[config.mk]
export PLATFORM = asap7
export DESIGN_NAME = mem_wb_stage
export DESIGN_NICKNAME = d
export VERILOG_FILES = /design/src/rtl/pipe_pkg.sv /design/src/rtl/load_align.sv /design/src/rtl/mem_wb_stage.sv
export SDC_FILE = /design/constraint.sdc
export NUM_CORES = 1
export LEC_CHECK = 0
export ABC_CLOCK_PERIOD_IN_PS = 235
export BUFFER_PORTS_ARGS = -buffer_cell BUFx3_ASAP7_75t_R
export CORE_MARGIN = 1.2
export CORE_UTILIZATION = 27
export CORNER = BC
export DETAILED_ROUTE_END_ITERATION = 8
export SLEW_MARGIN = 10
export SYNTH_ARGS = -nofsm -noshare
export SYNTH_HDL_FRONTEND = slang
export SYNTH_HIERARCHICAL = 1
export SYNTH_MINIMUM_KEEP_SIZE = 0
export SYNTH_SLANG_ARGS = --single-unit
[constraint.sdc]
# times in ps, capacitances in fF
create_clock -name clk -period 235 [get_ports clk]
set_input_delay 47 -clock clk [delete_from_list [all_inputs] [get_ports clk]]
set_output_delay 47 -clock clk [all_outputs]
set_load 0.5 [all_outputs]
[src/rtl/pipe_pkg.sv]
// Shared pipeline encodings for the RV32I datapath: writeback source select
// codes, load funct3 encodings and register-address width.
package pipe_pkg;

  localparam int unsigned REG_ADDR_W = 5;

  typedef logic [1:0] wb_sel_t;

  localparam wb_sel_t WB_SEL_ALU  = 2'b00;
  localparam wb_sel_t WB_SEL_LOAD = 2'b01;
  localparam wb_sel_t WB_SEL_PC4  = 2'b10;
  localparam wb_sel_t WB_SEL_RSV  = 2'b11;

  localparam logic [2:0] F3_LB  = 3'b000;
  localparam logic [2:0] F3_LH  = 3'b001;
  localparam logic [2:0] F3_LW  = 3'b010;
  localparam logic [2:0] F3_LBU = 3'b100;
  localparam logic [2:0] F3_LHU = 3'b101;

endpackage

[src/rtl/load_align.sv]
// load_align: purely combinational load data extraction and extension.
// Ports:
//   funct3  - RV32I load encoding (LB/LH/LW/LBU/LHU)
//   offset  - byte offset within the word (address bits [1:0])
//   word    - raw aligned 32-bit word from data memory
//   result  - aligned, sign-/zero-extended load value
// Halfword loads use offset[1] only; offset[0] is ignored (no misalign trap).
// Undefined funct3 encodings pass the full word through unshifted.
module load_align
  import pipe_pkg::*;
(
  input  logic [2:0]  funct3,
  input  logic [1:0]  offset,
  input  logic [31:0] word,
  output logic [31:0] result
);

  logic [7:0]  byte_sel;
  logic [15:0] half_sel;

  // Byte and halfword lane pick
  always_comb begin
    byte_sel = word[7:0];
    case (offset)
      2'd0:    byte_sel = word[7:0];
      2'd1:    byte_sel = word[15:8];
      2'd2:    byte_sel = word[23:16];
      default: byte_sel = word[31:24];
    endcase
    half_sel = offset[1] ? word[31:16] : word[15:0];
  end

  // Extension per load type
  always_comb begin
    result = word;
    case (funct3)
      F3_LB:   result = {{24{byte_sel[7]}}, byte_sel};
      F3_LBU:  result = {24'd0, byte_sel};
      F3_LH:   result = {{16{half_sel[15]}}, half_sel};
      F3_LHU:  result = {16'd0, half_sel};
      F3_LW:   result = word;
      default: result = word;
    endcase
  end

endmodule

[src/rtl/mem_wb_stage.sv]
// mem_wb_stage: MEM/WB pipeline register plus writeback source selection.
// Captures MEM-stage results each cycle and drives the register file write
// port one cycle later. Update priority: rst > flush > stall > load.
// Ports:
//   clk, rst            - clock, asynchronous active-high reset
//   mem_*               - MEM-stage instruction fields and data
//   stall, flush        - hazard unit controls (flush wins over stall)
//   wb_valid            - WB register holds a real instruction
//   wb_wr_en/addr/data  - register file write port
//   instret             - 64-bit retired count (only with MEM_WB_INSTRET_EN)
// Optional feature macro: MEM_WB_INSTRET_EN adds the instret port and counter.
module mem_wb_stage
  import pipe_pkg::*;
#(
  parameter int unsigned XLEN = 32
) (
  input  logic                  clk,
  input  logic                  rst,
  input  logic                  mem_valid,
  input  logic                  mem_reg_wr,
  input  logic [REG_ADDR_W-1:0] mem_rd_addr,
  input  logic [1:0]            mem_wb_sel,
  input  logic [2:0]            mem_funct3,
  input  logic [XLEN-1:0]       mem_alu_result,
  input  logic [XLEN-1:0]       mem_load_data,
  input  logic [XLEN-1:0]       mem_pc_plus4,
  input  logic                  stall,
  input  logic                  flush,
  output logic                  wb_valid,
  output logic                  wb_wr_en,
  output logic [REG_ADDR_W-1:0] wb_wr_addr,
  output logic [XLEN-1:0]       wb_wr_data
`ifdef MEM_WB_INSTRET_EN
  ,
  output logic [63:0]           instret
`endif
);

  logic [XLEN-1:0] load_val;
  logic [XLEN-1:0] next_data;
  logic            next_wr_en;
  logic            load_en;

  load_align u_load_align (
    .funct3 (mem_funct3),
    .offset (mem_alu_result[1:0]),
    .word   (mem_load_data),
    .result (load_val)
  );

  // Writeback source select
  always_comb begin
    next_data = '0;
    case (wb_sel_t'(mem_wb_sel))
      WB_SEL_ALU:  next_data = mem_alu_result;
      WB_SEL_LOAD: next_data = load_val;
      WB_SEL_PC4:  next_data = mem_pc_plus4;
      WB_SEL_RSV:  next_data = '0;
      default:     next_data = '0;
    endcase
  end

  // x0 is hardwired zero, so it never gets a write strobe
  assign next_wr_en = mem_valid & mem_reg_wr & (mem_rd_addr != REG_ADDR_W'(0));
  assign load_en    = ~flush & ~stall;

  // WB pipeline register
  always_ff @(posedge clk or posedge rst) begin
    if (rst) begin
      wb_valid   <= 1'b0;
      wb_wr_en   <= 1'b0;
      wb_wr_addr <= '0;
      wb_wr_data <= '0;
    end else if (flush) begin
      wb_valid   <= 1'b0;
      wb_wr_en   <= 1'b0;
      wb_wr_addr <= '0;
      wb_wr_data <= '0;
    end else if (load_en) begin
      wb_valid   <= mem_valid;
      wb_wr_en   <= next_wr_en;
      wb_wr_addr <= mem_rd_addr;
      wb_wr_data <= next_data;
    end
  end

`ifdef MEM_WB_INSTRET_EN
  // Retired-instruction counter; wraps naturally at 2^64
  always_ff @(posedge clk or posedge rst) begin
    if (rst) begin
      instret <= 64'd0;
    end else if (load_en && mem_valid) begin
      instret <= instret + 64'd1;
    end
  end
`endif

endmodule
==> results.md, run 1 <==
- CTS tree: built
- Most common cell in the netlist: AND2x2
- Clk Latency, worst-skew pair: around 42 ps
- WP buf/inv: 3
- Clock Sink Count: 39
- Synth-to-layout area growth: 34.5%
- Net Switching: 0.212 mW
- Final Critical Period: 197 ps
- Root buffer cell: BUFx4
- Hold Vio Cnt, Final: 0
- Syn Inst Count: between 300 and 400
- Vias in the first global route: 4260
- Via count: approximately 4700
- Reg-to-reg startpoint: wb_wr_addr[1]
- Critical path data arrival time: around 240 ps
- Crit path max-delay family: compound AO/OA/AOI/OAI gates
- Wire per inst: 2.52 um
- Site row count: 48
- # resized after CTS: 0
- 1st-pass router iterations: 5
- Most area-consuming cells after synthesis: DFFASRHQNx1, AO221x1, OA211x2
- Reg power frac: 0.288
- Clk pwr share: 0.284
- Clock skew: 0 ps
- Final WL: between 1500 and 2000 um
- GRT Util Overall: 0.0769
- Top cell type's share of synthesized area: 0.307
- Die ar.: about 250 um2
- Synth area leader: DFFASRHQNx1
- Warnings from Yosys: 33
- Fin crit share: 0.839
- Max Fclk: between 5 and 6 GHz
- CTS buffer count: 5
- Worst slew pin tran: around 100 ps
- Overflow after GRT: 0
- Final setup violation count: 0
- Synth Flop Type: DFFASRHQNx1
- Core ar.: approximately 170 um2
- Setup bufs post-CTS: 0
- DRC errors left: 0
- Max Root-Sink Buffers: 2
- Placer Congestion: 0.567
- Sequential area share after synthesis: 0.307
- CP Capture Type: flip-flop
- Pleak: 33.4 nW
- Reg2reg setup slack: roughly 130 ps
- Iteration-0 DRC count of the detailed router: 240
- Top cell by count, worst path: BUFx3
- Synth unique cells: 26
- Syn Std Cell Area: approximately 48 um2
- Internal power: 0.453 mW
- RSZ-0062 raised after global routing: false
- Clk slew on worst S/H paths: 18 ps
- Status: finished, final reports clean
- Pwr Total: roughly 0.67 mW
- Yosys reg bits: 39
- CP startpoint: mem_funct3[1]
- Fraction of layout cells with a size suffix above 1: 0.563
- DP Wirelength: ~1300 um
- Final WS setup: around 38 ps
- Synth top cells by count: AND2x2, AO21x1, INVx1
- Data required, critical path: 273 ps
- Slew headroom: 0.694
- Comb pwr share: 0.428
- CP startpoint kind: input pin
- Port Buffers: 150
- Post-Synthesis Mean Instance Area: 0.129 um2
- Number of routed nets with antenna violations: 0
- Width of the die: 15.8 um
- Chip height: roughly 16 um
- CP max stage cell: BUFx3
- CP Depth: 8
- Setup CP Type: in -> reg
- Asr flop ratio synth: 1.00
- First-pass GRT wire length: 2380 um
- Peak VDD IR: around 0.0035 V
- Slew Limit Fails: 0
- Initial Utilization: 0.280
- Terminus of the critical flop-to-flop path: wb_wr_addr[1]
- Max-cap viol count: 0
- Worst hold path type: in -> reg
- Final net count: approximately 660
- Hold-fix buffers, CTS: 0
- Worst R2R Path Depth: 4
- Switching Share: 0.319
- PwrDens: between 10000 and 15000 mW/mm2
- H-Tree Depth: 2
- Worst-path fanout max: 33
- Dpl ws: -4.17 ps
- Antenna cells: 0
- Largest net degree at the start of global routing: 40
- Critical Path Max Stage Delay: about 29 ps
- # IOs: ~150
- Crit path to: wb_wr_data[10]
- Critical path, cell by cell: BUFx3 -> BUFx3 -> INVx1 -> AND2x2 -> AO22x1 -> AO221x2 -> AO221x1 -> OA211x2
- Via density: 7.24
tightest hold or removal path: stages:
cell,delay [ps]
BUFx3,10
AND4x1,11
AO32x1,13
worst min path at each step:
stage | from | to | slack, ps | cells past startpoint
2_1_floorplan | wb_wr_en | wb_wr_en | 48 | 2
3_3_place_gp | wb_wr_en | wb_wr_en | 50 | 2
3_5_place_dp | wb_wr_en | wb_wr_en | 51 | 2
4_1_cts | mem_reg_wr | wb_wr_en | 24 | 3
5_1_grt | mem_rd_addr[0] | wb_wr_addr[0] | 25 | 3
6_report | mem_reg_wr | wb_wr_en | 26 | 3
layer usage:
metal	vias to the layer above	global-route usage	wire, um
M1	1708	-	-
M2	2376	0.173	557
M3	483	0.143	710
M4	87	0.0320	258
M5	0	0.0286	92
M6	0	0	0
M7	-	0	0
state kept, by name (all words and copies together) (netlist names):
name and cells:
wb_valid 1, wb_wr_addr 5, wb_wr_data 32, wb_wr_en 1
layout make-up:
cell class | count | area, um2
clock buffer | 7 | 0.919
clock inverter | 1 | 0.0729
fill | 895 | 107
inverter | 49 | 2.17
multi-input combinational | 244 | 27.6
sequential | 39 | 14.8
tap | 96 | 2.80
tie | 39 | 1.71
timing repair buffer | 168 | 14.8
power groups by stage:
| stage | registers (mW) | clock network (mW) | logic, mW |
|---|---|---|---|
| final | 0.192 | 0.189 | 0.285 |
| after CTS | 0.192 | 0.190 | 0.286 |
| after global routing | 0.192 | 0.197 | 0.297 |
| after floorplan | 0.196 | 0 | 0.179 |
| after detailed placement | 0.197 | 0 | 0.285 |
| after global placement | 0.197 | 0 | 0.284 |
per-stage QoR:
step	std cells	utilization	TNS [ps]	instance area (um2)	hold WS, ps
2_1_floorplan	410	-	0	49.8	47.8
3_3_place_gp	635	0.371	0	63.8	49.6
3_5_place_dp	635	0.371	-20.3	63.8	50.8
4_1_cts	643	0.376	0	64.8	24.4
5_1_grt	643	0.376	0	64.8	25.1
6_report	643	0.376	0	64.8	25.7
cell usage in the layout, fill, tap and decap left out:
master and count:
AND2x2 53, AND2x4 1, AND3x1 2, AND4x1 1
AO21x1 48, AO221x1 44, AO221x2 20, AO22x1 11
AO32x1 1, BUFx12 1, BUFx3 167, BUFx4 5
BUFx6f 1, BUFx8 1, DFFASRHQNx1 39, INVx1 48
INVx3 2, NAND2x1 1, NAND2x2 1, NOR2x2 1
OA211x2 42, OA21x2 7, OA22x2 3, OR2x2 3
OR3x1 4, OR5x1 1, TIEHIx1 39
kinds of logic after synthesis:
kind of cell	after synthesis	share of synthesized area
buffers and inverters	88	0.119
AND/OR/NAND/NOR	68	0.128
AO/OA/AOI/OAI	176	0.445
flip-flops	39	0.307
other	1	0.000908
(Power assumes the default switching activity.)
==> run 2: changes to the inputs <==
- ABC_AREA: unset -> 1
- ABC_CLOCK_PERIOD_IN_PS: 235 -> 160
- clock period: 235 -> 160 ps (I/O delays scaled with it)
==> run 2 against run 1 <==
Net effect:
- first-iteration DRC count down 78%
- clock skew is the same
- setup slack worse by 32 ps
- routed wire length rose by 7.2%
- register-to-register slack worse by 55 ps
- combinational power is 74% higher
- synthesized cell count is 38% higher
- hold slack worse by 21 ps
- synthesized area rose by 25%
- cell area is 24% higher
- final cell count rose by 29%
- critical endpoint unchanged
- highest routed layer unchanged
==> results.md, run 2 <==
- Site row count: 54 (was 48)
- Peak VDD IR: 0.00403 V (was 0.00351 V)
- Wire per inst: 2.09 um (was 2.52 um)
- Warnings from Yosys: 33 (unchanged)
- Placer Congestion: 0.543 (was 0.567)
- # resized after CTS: 0 (unchanged)
- Syn Std Cell Area: 60.3 um2 (was 48.2 um2)
- CP startpoint kind: input pin (unchanged)
- Area after DPL: 79.2 um2 (was 63.8 um2)
- Worst-path fanout max: 13 (was 33)
- Reg-to-reg startpoint: wb_wr_data[14] (was wb_wr_addr[1])
- Setup TNS Final: 0 ps (unchanged)
- Max-cap viol count: 0 (unchanged)
- Overflow after GRT: 0 (unchanged)
- Via density: 6.05 (was 7.24)
- Routed wl M4: 129 um (was 258 um)
- Post-Layout Cell Count: 830 (was 643)
- Dpl cells: 816 (was 635)
- CP max stage cell: NAND2x1 (was BUFx3)
- Data required, critical path: 190 ps (was 273 ps)
- Width of the die: 17.3 um (was 15.8 um)
- Number of routed nets with antenna violations: 0 (unchanged)
- Slew Limit Fails: 0 (unchanged)
- Fraction of layout cells with a size suffix above 1: 0.338 (was 0.563)
- Worst hold path type: in -> async (was in -> reg)
- GRT Util Overall: 0.0697 (was 0.0769)
- Core ar.: 217 um2 (was 172 um2)
- Clock Sink Count: 39 (unchanged)
- Critical path data arrival time: 184 ps (was 235 ps)
- Sequential area share after synthesis: 0.245 (was 0.307)
- CP startpoint: mem_alu_result[1] (was mem_funct3[1])
- Largest register by flop count: wb_wr_data (unchanged)
- Syn Inst Count: 514 (was 372)
- Terminus of the critical flop-to-flop path: wb_wr_data[14] (was wb_wr_addr[1])
- # IOs: 151 (unchanged)
- Most common cell after layout, fill and taps aside: BUFx3 (unchanged)
- Die ar.: 301 um2 (was 248 um2)
- DP Wirelength: 1440 um (was 1270 um)
- Slew headroom: 0.745 (was 0.694)
- RSZ-0062 raised after global routing: false (unchanged)
- CTS tree: built (unchanged)
- Post-Synthesis Mean Instance Area: 0.117 um2 (was 0.129 um2)
- Critical path, cell by cell: BUFx3 -> NOR2x2 -> NAND2x1 -> NAND3x1 -> NAND2x1 -> OAI21x1 -> NAND3x1 -> NAND2x1 -> OAI21x1 -> NAND2x1 (was BUFx3 -> BUFx3 -> INVx1 -> AND2x2 -> AO22x1 -> AO221x2 -> AO221x1 -> OA211x2)
- Most common cell in the netlist: NAND2x1 (was AND2x2)
- Max Fclk: ~6.5 GHz
- 1st-pass router iterations: 5 (unchanged)
- Top cell type's share of synthesized area: 0.245 (was 0.307)
- H-Tree Depth: 2 (unchanged)
- Initial Utilization: 0.278 (was 0.280)
- Hold slack final: 4.45 ps (was 25.7 ps)
- PwrDens: 12500 mW/mm2 (was 10300 mW/mm2)
- Asr flop ratio synth: 1.00 (unchanged)
- Biggest regs: wb_wr_data (32), wb_wr_addr (5) (unchanged)
- Worst slew pin tran: 81.5 ps (was 98.0 ps)
- Pwr Total: 1.01 mW (was 0.666 mW)
- Via count: 5022 (was 4654)
- WP buf/inv: 1 (was 3)
- Max reg flops: 32 (unchanged)
- Setup CP Type: in -> reg (unchanged)
- M2 Wirelength: 741 um (was 557 um)
- Synth unique cells: 26 (unchanged)
- Synth area leader: DFFASRHQNx1 (unchanged)
- Final WL: 1740 um (was 1620 um)
- Most area-consuming cells after synthesis: DFFASRHQNx1, NAND2x1, OAI21x1 (was DFFASRHQNx1, AO221x1, OA211x2)
- CTS buffer count: 5 (unchanged)
- Commonest non-fill, non-tap cells in the layout: BUFx3, NAND2x1, OAI21x1 (was BUFx3, AND2x2, INVx1, AO21x1, AO221x1)
- Chip height: 17.3 um (was 15.8 um)
- Status: finished, final reports clean (unchanged)
- Max Root-Sink Buffers: 2 (unchanged)
- Port Buffers: 150 (unchanged)
- Reg2reg setup slack: 76 ps (was 131 ps)
- Clk Latency, worst-skew pair: 43 ps (was 42 ps)
- Final net count: 833 (was 658)
- Yosys reg bits: 39 (unchanged)
- First-pass GRT wire length: 2620 um (was 2380 um)
- Top cell by count, worst path: NAND2x1 (was BUFx3)
- Iteration-0 DRC count of the detailed router: 52 (was 240)
- Fin area: 80.5 um2 (was 64.8 um2)
- Crit path max-delay family: simple AND/OR/NAND/NOR gates (was compound AO/OA/AOI/OAI gates)
- Synth Flop Type: DFFASRHQNx1 (unchanged)
- Root buffer cell: BUFx4 (unchanged)
- Final Critical Period: between 150 and 200 ps
- DRC errors left: 0 (unchanged)
- Worst R2R Path Depth: 3 (was 4)
- Crit path to: wb_wr_data[10] (unchanged)
- Hold Vio Cnt, Final: 0 (unchanged)
- Clk slew on worst S/H paths: 18 ps (about the same)
- Synth-to-layout area growth: 33.5% (was 34.5%)
- Largest net degree at the start of global routing: 40 (unchanged)
- Antenna cells: 0 (unchanged)
- Clock skew: 0 ps (unchanged)
- Pleak: 46.6 nW (was 33.4 nW)
- M3 wire len: 764 um (was 710 um)
- Final setup violation count: 0 (unchanged)
- CP Capture Type: flip-flop (unchanged)
- CP Depth: 10 (was 8)
- Critical Path Max Stage Delay: 30 ps (was 29 ps)
- Vias in the first global route: 4847 (was 4260)
- Fin crit share: 0.965
- Synth top cells by count: NAND2x1, OAI21x1, INVx1 (was AND2x2, AO21x1, INVx1)
==> run 2: area by class of cell <==
cell class,instances,area [um2]
tap,108,3.15
clock inverter,2,0.190
fill,1178,136
timing repair buffer,200,18.3
sequential,39,14.8
tie,39,1.71
inverter,60,2.73
multi-input combinational,376,39.0
clock buffer,6,0.685
==> run 2: kinds of logic after synthesis <==
group                     Yosys count  synth area share
buffers and inverters              98             0.108
other                               1          0.000726
AOI/OAI and AO/OA                 119             0.227
and+or+nand+nor                   256             0.416
DFF                                39             0.245
xor gates and xnor gates            1           0.00266
==> run 2: timing repair <==
action	in CTS	in global routing
endpoints found under the hold margin	6	0
hold buffers	6	0
setup buffers	0	0
==> run 2: worst register-to-register path, stage by stage (launching register included) <==
cell	delay, ps
DFFASRHQNx1	41
INVx1	12
NAND2x1	8
NAND2x1	12
==> run 2: report_power, final <==
group	total [mW]	switching, mW	internal [mW]	leakage (nW)
clock network	0.252	0.140	0.112	0.680
logic	0.496	0.269	0.227	41.9
registers	0.261	0.00573	0.255	4.06
total	1.01	0.415	0.594	46.6
==> run 2: through the flow <==
stage,setup slack (ps),utilization
global placement,-37.7,0.366
global route,1.53,0.372
CTS,8.63,0.372
detailed placement,-38.1,0.366
floorplan,-33.5,-
finish,5.63,0.372
==> run 2: metal layers <==
metal,global-route usage,part of all wire
M7,0,0
M4,0.0235,0.074
M5,0.0264,0.057
M6,0,0
M2,0.166,0.43
M3,0.126,0.44
==> run 2: worst min path at each step <==
stage / startpoint / end / slack [ps] / depth (start not counted)
after global routing: rst / wb_wr_data[4] / 3 / 3
after CTS: rst / wb_wr_data[2] / 3 / 3
after floorplan: mem_rd_addr[0] / wb_wr_addr[0] / 36 / 1
final: rst / wb_wr_data[7] / 4 / 3
after detailed placement: wb_wr_addr[4] / wb_wr_addr[4] / 47 / 2
after global placement: wb_wr_addr[2] / wb_wr_addr[2] / 46 / 2
==> run 3: changes to the inputs <==
==> constraint.sdc (replaced) <==
# times in ps, capacitances in fF
create_clock -name clk -period 160 [get_ports clk]
set_input_delay 32 -clock clk [delete_from_list [all_inputs] [get_ports clk]]
set_output_delay 32 -clock clk [all_outputs]
set_load 10 [all_outputs]
==> run 3 against run 2 <==
Net effect:
- clock-buffer cell count stayed put
- combinational power is 15% higher
- first-iteration DRC count rose by 15%
- setup slack improved by 1.1 ps
- maximum frequency increased by 0.72%
==> results.md, run 3 (synthesis results as in run 2) <==
- Hold path cells: 4
- CP Capture Type: primary output (was flip-flop)
- Largest net degree at the start of global routing: 40 (unchanged)
- Max Root-Sink Buffers: 2 (unchanged)
- Final design utilization: 0.372 (about the same)
- Worst R2R Path Depth: 3 (unchanged)
- Reg-to-reg startpoint: wb_wr_data[28] (was wb_wr_data[14])
- Vias in the first global route: 4784 (was 4847)
- 1st-pass router iterations: 6 (was 5)
- PwrDens: 13500 mW/mm2 (was 12500 mW/mm2)
- Number of routed nets with antenna violations: 0 (unchanged)
- Commonest non-fill, non-tap cells in the layout: BUFx3, NAND2x1, OAI21x1 (unchanged)
- Max reg flops: 32 (unchanged)
- Antenna cells: 0 (unchanged)
- Setup CP Type: reg -> out (was in -> reg)
- GRT Util Overall: 0.0691 (was 0.0697)
- Biggest regs: wb_wr_data (32), wb_wr_addr (5) (unchanged)
- Final setup violation count: 0 (unchanged)
- Initial Utilization: 0.278 (unchanged)
- Post-Layout Cell Count: 831 (was 830)
- Most common cell after layout, fill and taps aside: BUFx3 (unchanged)
- Final net count: 834 (was 833)
- Area of the multi-input gates: 39.0 um2 (unchanged)
- # IOs: 151 (unchanged)
- Dpl cells: 817 (was 816)
- Fraction of layout cells with a size suffix above 1: 0.339 (was 0.338)
- Die ar.: 301 um2 (unchanged)
- CP startpoint: wb_wr_data[19] (was mem_alu_result[1])
- Status: finished, final reports clean (unchanged)
- Final WL: 1730 um (was 1740 um)
- Via count: 5072 (was 5022)
- DP Wirelength: 1460 um (was 1440 um)
- Slew Limit Fails: 0 (unchanged)
- Clk Latency, worst-skew pair: 44 ps (was 43 ps)
- Worst-path fanout max: 2 (was 13)
- Fin crit share: 0.958 (was 0.965)
- CTS tree: built (unchanged)
- Largest register by flop count: wb_wr_data (unchanged)
- Via density: 6.10 (was 6.05)
- Pleak: 46.6 nW (about the same)
- Wire per inst: 2.08 um (was 2.09 um)
- Clk slew on worst S/H paths: 21 ps (was 18 ps)
- Width of the die: 17.3 um (unchanged)
- Chip height: 17.3 um (unchanged)
- CTS buffer count: 5 (unchanged)
- Worst slew pin tran: 112 ps (was 81.5 ps)
- Clock skew: 0 ps (unchanged)
- RSZ-0062 raised after global routing: false (unchanged)
- Peak VDD IR: 0.00328 V (was 0.00403 V)
- Port Buffers: 150 (unchanged)
- Core ar.: 217 um2 (unchanged)
- DRC errors left: 0 (unchanged)
- Terminus of the critical flop-to-flop path: wb_wr_data[28] (was wb_wr_data[14])
- Hold Vio Cnt, Final: 0 (unchanged)
- First-pass GRT wire length: 2600 um (was 2620 um)
- Final Critical Period: 153 ps (was 154 ps)
- Synth-to-layout area growth: 33.6% (was 33.5%)
- Max-cap viol count: 0 (unchanged)
- Data required, critical path: 128 ps (was 190 ps)
- Iteration-0 DRC count of the detailed router: 60 (was 52)
- Reg2reg setup slack: 75 ps (was 76 ps)
- Hold slack final: 8.84 ps (was 4.45 ps)
- Overflow after GRT: 0 (unchanged)
- Worst Hold End: wb_wr_data[16]
- Max Fclk: 6.52 GHz (was 6.48 GHz)
- Critical path data arrival time: 121 ps (was 184 ps)
- CP startpoint kind: flip-flop (was input pin)
- Site row count: 54 (unchanged)
- Clock Sink Count: 39 (unchanged)
- Slew headroom: 0.650 (was 0.745)
- Placer Congestion: 0.526 (was 0.543)
- Hold_sp: mem_pc_plus4[16]
- H-Tree Depth: 2 (unchanged)
- Worst hold path type: in -> reg (was in -> async)
- Fillers: 1161 (was 1178)
- Setup TNS Final: 0 ps (unchanged)
- Root buffer cell: BUFx4 (unchanged)
- Setup bufs post-CTS: 0 (unchanged)
- FF+latch area: 14.8 um2 (unchanged)
run 3: cell count changes in the layout (fill, tap and decap cells not counted):
cell	change
BUFx4f	+3
BUFx6f	-2
run 3: stage by stage:
stage	cell area (um2)	power, mW	setup WS (ps)
6_report	80.5	1.08	6.73
5_1_grt	80.5	1.13	0.173
4_1_cts	80.5	1.09	4.72
3_5_place_dp	79.1	0.839	-33.9
3_3_place_gp	79.1	0.839	-33.0
2_1_floorplan	62.7	0.663	-33.5
run 3: worst max-delay path, cell delays in order (launching register included):
cell and delay [ps]:
DFFASRHQNx1 41, INVx1 12, BUFx3 23
run 3: metal layers:
layer  wire, um  GRT usage  vias up
M5           97     0.0267        0
M6            0          0        0
M2          735      0.166     2696
M7            0          0        -
M3          763      0.127      266
M1            -          -     2020
M4          128     0.0200       90
run 3: area by class of cell:
class,count,area share
Sequential cell,39,0.184
Inverter,60,0.0339
Clock inverter,2,0.00235
Clock buffer,6,0.00851
Multi-Input combinational cell,376,0.484
Tie cell,39,0.0212
Tap cell,108,0.0391
Timing Repair Buffer,201,0.228
run 3: what timing repair did:
action,CTS,global route
hold buffers,6,0
gates resized for setup,0,3
endpoints found under the hold margin,6,0
endpoints found under the setup margin,0,3
run 3: how the worst max path moves through the flow:
| stage | endpoint | slack [ps] | depth (start not counted) |
|---|---|---|---|
| CTS | wb_wr_data[19] | 5 | 2 |
| detailed placement | wb_wr_data[14] | -34 | 10 |
| floorplan | wb_wr_data[19] | -33 | 10 |
| global placement | wb_wr_data[6] | -33 | 10 |
| finish | wb_wr_data[19] | 7 | 2 |
| global route | wb_wr_data[28] | 0.2 | 2 |
run 3: where the power goes:
group          internal (mW)  total [mW]  leakage (nW)  switching [mW]
Clock                  0.112       0.252         0.680           0.140
Sequential             0.255       0.261          4.06         0.00563
Combinational          0.229       0.572          41.9           0.343
Total                  0.597        1.08          46.6           0.488
